File: config.mk
export PLATFORM = ihp-sg13g2
export DESIGN_NAME = i2c_wb_cmd_ctrl
export DESIGN_NICKNAME = d
export VERILOG_FILES = /design/src/rtl/i2c_wb_cmd_ctrl.sv
export SDC_FILE = /design/constraint.sdc
export NUM_CORES = 1
export LEC_CHECK = 0
export BUFFER_PORTS_ARGS = -buffer_cell sg13g2_buf_2
export CORE_MARGIN = 17
export CORE_UTILIZATION = 26
export CTS_BUF_LIST = sg13g2_buf_16
export CTS_CLUSTER_DIAMETER = 200
export DETAILED_ROUTE_END_ITERATION = 8
export PLACE_DENSITY_LB_ADDON = 0.15
export SYNTH_ARGS = -nofsm -noshare
export SYNTH_HDL_FRONTEND = slang
export SYNTH_SLANG_ARGS = --single-unit
File: constraint.sdc
create_clock -name wb_clk_i -period 2.8 [get_ports wb_clk_i]
set_clock_uncertainty 0.1 [all_clocks]
set_input_delay 0.7 -clock wb_clk_i [delete_from_list [all_inputs] [get_ports wb_clk_i]]
set_output_delay 0.7 -clock wb_clk_i [all_outputs]
set_load 0.05 [all_outputs]
File: src/rtl/i2c_wb_cmd_ctrl.sv
// Wishbone master that drives a byte-wide I2C master core through its register file,
// turning single-byte register read/write requests into TXR/CR/SR access sequences.
module i2c_wb_cmd_ctrl #(
  parameter logic [15:0] PRESCALE   = 16'd99,
  parameter int unsigned POLL_LIMIT = 1024
) (
  input  logic       wb_clk_i,
  input  logic       wb_rst_i,
  input  logic       req_valid,
  output logic       req_ready,
  input  logic       req_rw,
  input  logic [6:0] req_dev_addr,
  input  logic [7:0] req_reg_addr,
  input  logic [7:0] req_wdata,
  output logic       rsp_valid,
  output logic [7:0] rsp_rdata,
  output logic [1:0] rsp_status,
  output logic [2:0] wbm_adr_o,
  output logic [7:0] wbm_dat_o,
  input  logic [7:0] wbm_dat_i,
  output logic       wbm_we_o,
  output logic       wbm_stb_o,
  output logic       wbm_cyc_o,
  input  logic       wbm_ack_i
);

  localparam int unsigned CNT_W = $clog2(POLL_LIMIT + 1);

  localparam logic [2:0] ADR_PRERLO = 3'd0;
  localparam logic [2:0] ADR_TXR    = 3'd3;
  localparam logic [2:0] ADR_CR     = 3'd4;

  localparam logic [7:0] CTR_EN      = 8'h80;
  localparam logic [7:0] CR_STA_WR   = 8'h90;
  localparam logic [7:0] CR_WR       = 8'h10;
  localparam logic [7:0] CR_WR_STO   = 8'h50;
  localparam logic [7:0] CR_RD_NACK  = 8'h68;
  localparam logic [7:0] CR_STO      = 8'h40;

  localparam logic [1:0] ST_OK   = 2'd0;
  localparam logic [1:0] ST_NACK = 2'd1;
  localparam logic [1:0] ST_AL   = 2'd2;
  localparam logic [1:0] ST_TO   = 2'd3;

  typedef enum logic [3:0] {
    S_INIT, S_IDLE, S_TXR, S_CR, S_POLL, S_RXR, S_STOP, S_STOP_POLL, S_DONE
  } state_t;

  state_t           state_q, state_d;
  logic [1:0]       step_q, step_d;
  logic             rw_q, rw_d;
  logic [6:0]       dev_q, dev_d;
  logic [7:0]       reg_q, reg_d;
  logic [7:0]       wdata_q, wdata_d;
  logic [CNT_W-1:0] poll_cnt_q, poll_cnt_d;
  logic [1:0]       status_q, status_d;
  logic             cyc_q, cyc_d;
  logic             stb_q, stb_d;
  logic             we_q, we_d;
  logic [2:0]       adr_q, adr_d;
  logic [7:0]       dat_q, dat_d;
  logic             req_ready_q, req_ready_d;
  logic             rsp_valid_q, rsp_valid_d;
  logic [7:0]       rsp_rdata_q, rsp_rdata_d;
  logic [1:0]       rsp_status_q, rsp_status_d;

  logic             has_acc_c;
  logic             acc_we_c;
  logic [2:0]       acc_adr_c;
  logic [7:0]       acc_dat_c;
  logic             ack_c;
  logic [CNT_W-1:0] cnt_nxt_c;
  logic             sr_rxack_c, sr_al_c, sr_tip_c;

  // Register access belonging to the current step.
  always_comb begin
    has_acc_c = 1'b1;
    acc_we_c  = 1'b1;
    acc_adr_c = ADR_CR;
    acc_dat_c = 8'h00;
    case (state_q)
      S_INIT: begin
        acc_adr_c = ADR_PRERLO + 3'(step_q);
        case (step_q)
          2'd0:    acc_dat_c = PRESCALE[7:0];
          2'd1:    acc_dat_c = PRESCALE[15:8];
          default: acc_dat_c = CTR_EN;
        endcase
      end
      S_TXR: begin
        acc_adr_c = ADR_TXR;
        case (step_q)
          2'd0:    acc_dat_c = {dev_q, 1'b0};
          2'd1:    acc_dat_c = reg_q;
          default: acc_dat_c = rw_q ? {dev_q, 1'b1} : wdata_q;
        endcase
      end
      S_CR: begin
        case (step_q)
          2'd0:    acc_dat_c = CR_STA_WR;
          2'd1:    acc_dat_c = CR_WR;
          2'd2:    acc_dat_c = rw_q ? CR_STA_WR : CR_WR_STO;
          default: acc_dat_c = CR_RD_NACK;
        endcase
      end
      S_POLL, S_STOP_POLL: acc_we_c = 1'b0;
      S_RXR: begin
        acc_we_c  = 1'b0;
        acc_adr_c = ADR_TXR;
      end
      S_STOP: acc_dat_c = CR_STO;
      default: has_acc_c = 1'b0;
    endcase
  end

  assign ack_c      = cyc_q & wbm_ack_i;
  assign cnt_nxt_c  = poll_cnt_q + CNT_W'(1);
  assign sr_rxack_c = wbm_dat_i[7];
  assign sr_al_c    = wbm_dat_i[5];
  assign sr_tip_c   = wbm_dat_i[1];

  // Sequencer and bus engine: launch from an idle bus, hold until ack, drop after ack.
  always_comb begin
    state_d      = state_q;
    step_d       = step_q;
    rw_d         = rw_q;
    dev_d        = dev_q;
    reg_d        = reg_q;
    wdata_d      = wdata_q;
    poll_cnt_d   = poll_cnt_q;
    status_d     = status_q;
    cyc_d        = cyc_q;
    stb_d        = stb_q;
    we_d         = we_q;
    adr_d        = adr_q;
    dat_d        = dat_q;
    rsp_rdata_d  = rsp_rdata_q;
    rsp_status_d = rsp_status_q;

    if (has_acc_c) begin
      if (!cyc_q) begin
        cyc_d = 1'b1;
        stb_d = 1'b1;
        we_d  = acc_we_c;
        adr_d = acc_adr_c;
        dat_d = acc_dat_c;
      end else if (wbm_ack_i) begin
        cyc_d = 1'b0;
        stb_d = 1'b0;
        we_d  = 1'b0;
      end
    end

    case (state_q)
      S_INIT: if (ack_c) begin
        if (step_q == 2'd2) begin
          step_d  = 2'd0;
          state_d = S_IDLE;
        end else begin
          step_d = step_q + 2'd1;
        end
      end
      S_IDLE: if (req_valid && req_ready_q) begin
        rw_d     = req_rw;
        dev_d    = req_dev_addr;
        reg_d    = req_reg_addr;
        wdata_d  = req_wdata;
        step_d   = 2'd0;
        status_d = ST_OK;
        state_d  = S_TXR;
      end
      S_TXR: if (ack_c) state_d = S_CR;
      S_CR: if (ack_c) begin
        poll_cnt_d = '0;
        state_d    = S_POLL;
      end
      S_POLL: if (ack_c) begin
        poll_cnt_d = cnt_nxt_c;
        if (sr_al_c) begin
          status_d = ST_AL;
          state_d  = S_DONE;
        end else if (sr_tip_c) begin
          if (cnt_nxt_c == CNT_W'(POLL_LIMIT)) begin
            status_d = ST_TO;
            state_d  = S_STOP;
          end
        end else if (sr_rxack_c && step_q != 2'd3) begin
          status_d = ST_NACK;
          state_d  = S_STOP;
        end else if (!rw_q && step_q == 2'd2) begin
          state_d = S_DONE;
        end else if (step_q == 2'd3) begin
          state_d = S_RXR;
        end else begin
          // The read-data phase has no TXR byte, so it goes straight to CR.
          step_d  = step_q + 2'd1;
          state_d = (rw_q && step_q == 2'd2) ? S_CR : S_TXR;
        end
      end
      S_RXR: if (ack_c) begin
        rsp_rdata_d = wbm_dat_i;
        state_d     = S_DONE;
      end
      S_STOP: if (ack_c) begin
        poll_cnt_d = '0;
        state_d    = (status_q == ST_TO) ? S_DONE : S_STOP_POLL;
      end
      S_STOP_POLL: if (ack_c) begin
        poll_cnt_d = cnt_nxt_c;
        if (!sr_tip_c) state_d = S_DONE;
      end
      S_DONE: state_d = S_IDLE;
      default: state_d = S_INIT;
    endcase

    rsp_valid_d = (state_d == S_DONE);
    if (state_d == S_DONE) rsp_status_d = status_d;
    req_ready_d = (state_d == S_IDLE);
  end

  always_ff @(posedge wb_clk_i) begin
    if (wb_rst_i) begin
      state_q      <= S_INIT;
      step_q       <= '0;
      rw_q         <= 1'b0;
      dev_q        <= '0;
      reg_q        <= '0;
      wdata_q      <= '0;
      poll_cnt_q   <= '0;
      status_q     <= ST_OK;
      cyc_q        <= 1'b0;
      stb_q        <= 1'b0;
      we_q         <= 1'b0;
      adr_q        <= '0;
      dat_q        <= '0;
      req_ready_q  <= 1'b0;
      rsp_valid_q  <= 1'b0;
      rsp_rdata_q  <= '0;
      rsp_status_q <= '0;
    end else begin
      state_q      <= state_d;
      step_q       <= step_d;
      rw_q         <= rw_d;
      dev_q        <= dev_d;
      reg_q        <= reg_d;
      wdata_q      <= wdata_d;
      poll_cnt_q   <= poll_cnt_d;
      status_q     <= status_d;
      cyc_q        <= cyc_d;
      stb_q        <= stb_d;
      we_q         <= we_d;
      adr_q        <= adr_d;
      dat_q        <= dat_d;
      req_ready_q  <= req_ready_d;
      rsp_valid_q  <= rsp_valid_d;
      rsp_rdata_q  <= rsp_rdata_d;
      rsp_status_q <= rsp_status_d;
    end
  end

  assign req_ready  = req_ready_q;
  assign rsp_valid  = rsp_valid_q;
  assign rsp_rdata  = rsp_rdata_q;
  assign rsp_status = rsp_status_q;
  assign wbm_cyc_o  = cyc_q;
  assign wbm_stb_o  = stb_q;
  assign wbm_we_o   = we_q;
  assign wbm_adr_o  = adr_q;
  assign wbm_dat_o  = dat_q;

endmodule
; Word level (Yosys, flattened, before mapping)
; Cells that the tools add are included.
[totals]
reg_bits = 69
memories = 0
latch_bits = 0
out_inout_bits = 26
mem_bits_rw = 0
in_bits = 36
elab_cells = 121
mem_bits_ro = 0
[classes]
magnitude_cmp = 0
mul = 0
bitwise = 2
reduce_logical = 20
shifts = 0
mux = 53
div = 0
add_sub_neg = 2
n_eq_ne = 27
[ops]
columns = op, n
row1 = $mux W4, 16
row2 = $pmux W4 S9, 1
row3 = $pmux W8 S2, 2
row4 = $pmux W8 S4, 1
row5 = $mux W2, 15
row6 = $pmux W8 S3, 1
row7 = $mux W11, 2
row8 = $pmux W11 S2, 1
row9 = $ne A2 B2 Y1 const B, 10
row10 = $eq A4 B3 Y1 const B, 4
row11 = $mux W8, 2
row12 = $add A11 B1 Y11 const B, 1
row13 = $eq A11 B11 Y1 const B, 1
row14 = $reduce_and A9 Y1, 1
row15 = $eq A4 B1 Y1 const B, 2
row16 = $eq A4 B2 Y1 const B, 2
row17 = $eq A4 B4 Y1 const B, 2
row18 = $mux W1, 8
row19 = $reduce_and A2 Y1, 4
row20 = $reduce_or A7 Y1, 1
row21 = $eq A2 B2 Y1 const B, 3
row22 = $pmux W2 S3, 1
row23 = $pmux W3 S2, 1
row24 = $reduce_or A2 Y1, 3
row25 = other kinds (15), 19

; Longest topological paths before layout
[logic_depth]
word_depth = 11
ltp_mapped = 9
mapped_depth_nobuf = 5

; Least setup slack after synthesis
; No wires, ideal clock.
[synth_path]
path_type = input port to flip-flop
startpoint = input wbm_ack_i
endpoint = register poll_cnt_q[2]
setup_slack_ns = 1.128
n_path_buf = 3
setup_ns = 0.126
arrival_ns = 1.445
cell_stages = 7
t_required_ns = 2.574
cell_sequence = nand3b_1 > buf_4 > a21o_1 > buf_1 > buf_2 > or4_1 > a21oi_1
[synth_between]
elab_chain_len = 3
elab_cells_between_ends = 4
classes_between = eq/ne (2) / bitwise (1) / reduce/logical (1)
[synth_rtl]
columns = item, line_no
row1 = from (decl), 24  ; input logic wbm_ack_i
row2 = $and A1 B1 Y1 (*), 116  ; assign ack_c = cyc_q & wbm_ack_i;
row3 = $ne A2 B1 Y1 (no source line), -
row4 = $reduce_and A3 Y1 (no source line) (*), -
row5 = to (signal assigned), 247  ; poll_cnt_q <= poll_cnt_d;
row6 = to (decl), 55  ; logic [CNT_W-1:0] poll_cnt_q, poll_cnt_d;
; Every way passes the cells marked *; elsewhere a longest branch is shown, timed or not.
; A chain may end at the register's enable or synchronous reset.

; Worst setup path after layout
[layout_path]
startpoint = input wbm_ack_i
endpoint = register rsp_status_q[0], in the netlist rsp_status[0]
[layout_between]
elab_chain_len = 4
elab_cells_between_ends = 12
classes_between = eq/ne (1) / mux (10) / bitwise (1)
[layout_rtl]
columns = item, line_no
row1 = $and A1 B1 Y1 (*), 116
row2 = $mux W4 (tied with other cells), 208  ; S_STOP_POLL: if (ack_c) begin
row3 = $pmux W4 S9, 154  ; case (state_q)
row4 = $eq A4 B4 Y1, 217  ; if (state_d == S_DONE) rsp_status_d = status_d;
row5 = to (signal assigned), 257  ; rsp_status_q <= rsp_status_d;
row6 = to (decl), 65  ; logic [1:0] rsp_status_q, rsp_status_d;
; Marked as above.

==> results.txt <==
After detailed routing, the number of vias per cell comes to 5.62. The routability congestion estimate came out at 0.498. The final-stage net count is 655. TritonCTS built the clock tree. The instance count of the mapped netlist is 474.

The clock insertion delay at the later pin of the skew report is 0.22 ns. In this run the standard cell core region covers 26000 um2. The final routed DRC violation total came out at 0. The number of filler instances in the final layout is 1754. The run finished, with violations left. The detail-routed net length per standard cell came out at 24.6 um.

The total track usage came out at 0.0561. The area of combinational cells with multiple inputs came out at 3270 um2. The die is 198 um wide. The final-report hold violation count came out at 0. The H-tree depth is 4.

The initial antenna violation count is 0. At the pin with the least slew margin, the transition time is 0.589 ns. The maximum single-stage delay on the critical path is 0.27 ns. Clock-pin slew was measured on the worst setup and hold paths at 0.02 ns. The ratio of cells with drive above 1 in the final layout is 0.130.

In this run the count of I/O pins placed on the die edge is 62. Buffers placed on the I/O ports in this run total 61. The number of synthesis warnings came out at 1. The worst setup path is captured at a flip-flop. The slowest stage of the critical path is the sg13g2_nor3_2 cell.

The library cell with the highest instance count after synthesis is sg13g2_nand2_1. After global routing the overflow that remains totals 0. The startpoint identified for the worst register-to-register timing path is state_q[0]. The detail route stage leaves a number of antenna-violating nets equal to 0. Dividing total power by cell area gives a power density of 308 nW/um2.

Setup violations remaining at the end of the flow were counted as 0. In the synthesized netlist, the cells that appear most often are 87 x sg13g2_nand2_1, 72 x sg13g2_a21oi_1, 68 x sg13g2_dfrbpq_1. The wire length on Metal4 is 325 um. sg13g2_dfrbpq_1 takes more of the synthesized area than any other cell.

The area of the die is 39300 um2. The total negative slack is 0 ns. Summed over all nets, the half-perimeter wirelength after detailed placement is 12100 um. The Metal2 wire length is 7800 um. Walking the worst path, the cells encountered are buf_2, nand3b_1, nor3_2, a22oi_1, or2_1, o21ai_1. At the worst endpoint, the required time is 2.79 ns.

The area share of the largest cell type after synthesis came out at 0.476. The number of global-route vias before repair is 3809. The maximum frequency from static timing analysis came out at 558 MHz. The initial standard-cell utilization of the core is 0.270.

The largest fanout of any net on the critical path came out at 8. The worst register-to-register path has a depth of 8. The number of setup buffers added after CTS came out at 0.

In this run, post-CTS repair resized a total of 0 instances. The Metal3 wire length is 7330 um. The worst setup path is launched from a primary input. The first global-routing pass estimated 24800 um of wire. The minimum setup slack among reg-to-reg paths came out at 1.12 ns. The tree is rooted in a sg13g2_buf_16. The final critical delay including setup and external delays came out at 1.79 ns. The reported leakage power is 1.10 uW. The clock buffer count from CTS came out at 17.

The cell row count is 42. The largest net degree at the start of global routing came out at 17. The tightest min-delay check is of the flip-flop to flip-flop type. The sequential fraction of the synthesis area is 0.476.

The checks that failed: max-fanout violations. The flip-flop and latch area came out at 3330 um2. The repair_antennas step left the layout with diodes totalling 0.

Detailed routing inserted a total of 3532 vias. The relative area change from synthesis to final layout is 25.8%. The final instance area came out at 8820 um2. The total standard cell area after synthesis came out at 7010 um2.

The cell depth of the worst hold path is 2. The number of tap cells added at floorplan came out at 0. The max-fanout violation count is 1.

The worst slew margin relative to its limit came out at 0.765. The synthesized netlist contains 30 unique library cells. The number of register bits inferred by synthesis is 68.

The most used flip-flop cell after synthesis is sg13g2_dfrbpq_1. Summed over all layers, the routed wires come to 15500 um. By area the synthesized netlist is led by sg13g2_dfrbpq_1 48%, sg13g2_a21oi_1 9.3%, sg13g2_nand2_1 9.0%.

Setup repair after global routing left no endpoint under its margin. Of the available clock period, the critical path in the final layout requires 0.640. The number of max-capacitance violations reported came out at 0. By startpoint and endpoint, the worst setup path is classified as primary input to flip-flop.

STA puts the critical path data arrival time at 1.78 ns. In this run the critical register-to-register path is captured at req_ready. The worst hold path terminates at rsp_status[0]. The placed instances occupy a cell area of 7980 um2. The vertical extent of the die came out at 198 um. The mean cell area of the mapped netlist is 14.8 um2. The number of clock sinks is 68. The worst hold path begins at rsp_status[0]. The worst supply voltage drop on vdd came out at 5.97 mV. The starting DRC count in detailed routing is 194. The max-slew violation count came out at 0. The pre-antenna-repair detailed-routing pass consisted of 4 iterations. For this design, the CTS-stage hold fixing added 0 buffers. The number of buffers between clock root and the deepest sink is 2.
[per-layer routing]
| metal | vias to the layer above | global-route usage | share of wire |
|---|---|---|---|
| Metal4 | 0 | 0.000675 | 0.021 |
| Metal2 | 1578 | 0.132 | 0.50 |
| Metal1 | 1907 | - | - |
| Metal5 | - | 0 | 0 |
| Metal3 | 47 | 0.0956 | 0.47 |
[worst max-delay path by stage]
stage,startpoint,endpoint,slack [ns],cells past startpoint
final,wbm_ack_i,rsp_status[0],1.01,6
after global routing,wbm_ack_i,rsp_status[0],0.91,6
after CTS,wbm_ack_i,rsp_status[0],1.03,6
after detailed placement,wbm_ack_i,poll_cnt_q[8],0.80,8
after global placement,wbm_ack_i,poll_cnt_q[4],0.83,8
after floorplan,wbm_ack_i,poll_cnt_q[2],1.13,7
[registers in the layout, summed over array words and instances (netlist names)]
signal,cells
wdata_q,8
req_ready,1
wbm_stb_o,1
rw_q,1
wbm_we_o,1
dev_q,7
rsp_status,2
wbm_dat_o,8
state_q,4
step_q,2
wbm_cyc_o,1
reg_q,8
wbm_adr_o,3
poll_cnt_q,11
rsp_rdata,8
status_q,2
[power breakdown]
part / switching [uW] / internal, uW / total (uW)
sequential: 7.03 / 1340 / 1340
clock: 363 / 887 / 1250
combinational: 84.6 / 40.3 / 125
[logic make-up (layout without fill, tap and decap cells)]
logic type | count (synthesis) | after routing | share of synthesized area
simple gates | 221 | 221 | 0.271
compound gates | 123 | 123 | 0.171
flops | 68 | 68 | 0.476
buf+inv | 51 | 139 | 0.0567
mux | 9 | 9 | 0.0233
other cells | 1 | 68 | 0.00104
xor+xnor | 1 | 1 | 0.00207
[worst max-delay path: cells and delay by family]
kind	cells	cell delay, ns
simple gates	3	0.67
buf+inv	1	0.08
compound gates	2	0.32
[cells in the final DEF (no fill, tap or decap), drive strengths merged]
master	count
nor2	36
nor3	18
nor4	2
o21ai	29
and3	6
and2	15
mux2	9
nand3	12
and4	1
tiehi	68
a22oi	7
a21o	8
or4	2
dfrbpq	68
buf	114
inv	25
a21oi	72
nand2b	9
or3	2
a221oi	7
xor2	1
or2	6
nor2b	11
nand4	8
nand2	87
nand3b	6
[through the flow]
stage          instances  utilization  power, uW  setup WS, ns  hold slack [ns]
6_report             629        0.339       2720          1.01            0.196
5_1_grt              629        0.339       2800         0.905            0.210
4_1_cts              629        0.339       2740          1.03            0.200
3_5_place_dp         600        0.307       1480         0.798            0.193
3_3_place_gp         600        0.307       1480         0.833            0.187
2_1_floorplan        541            -       1430          1.13            0.176
[layout make-up]
type | instances | share of cell area
clock buffers | 17 | 0.0875
multi-input cells | 354 | 0.371
flip-flops and latches | 68 | 0.378
inverters | 13 | 0.00803
repair buffers | 97 | 0.0924
tie cells | 68 | 0.0560
clock inverters | 12 | 0.00741
(Power assumes the default switching activity.)
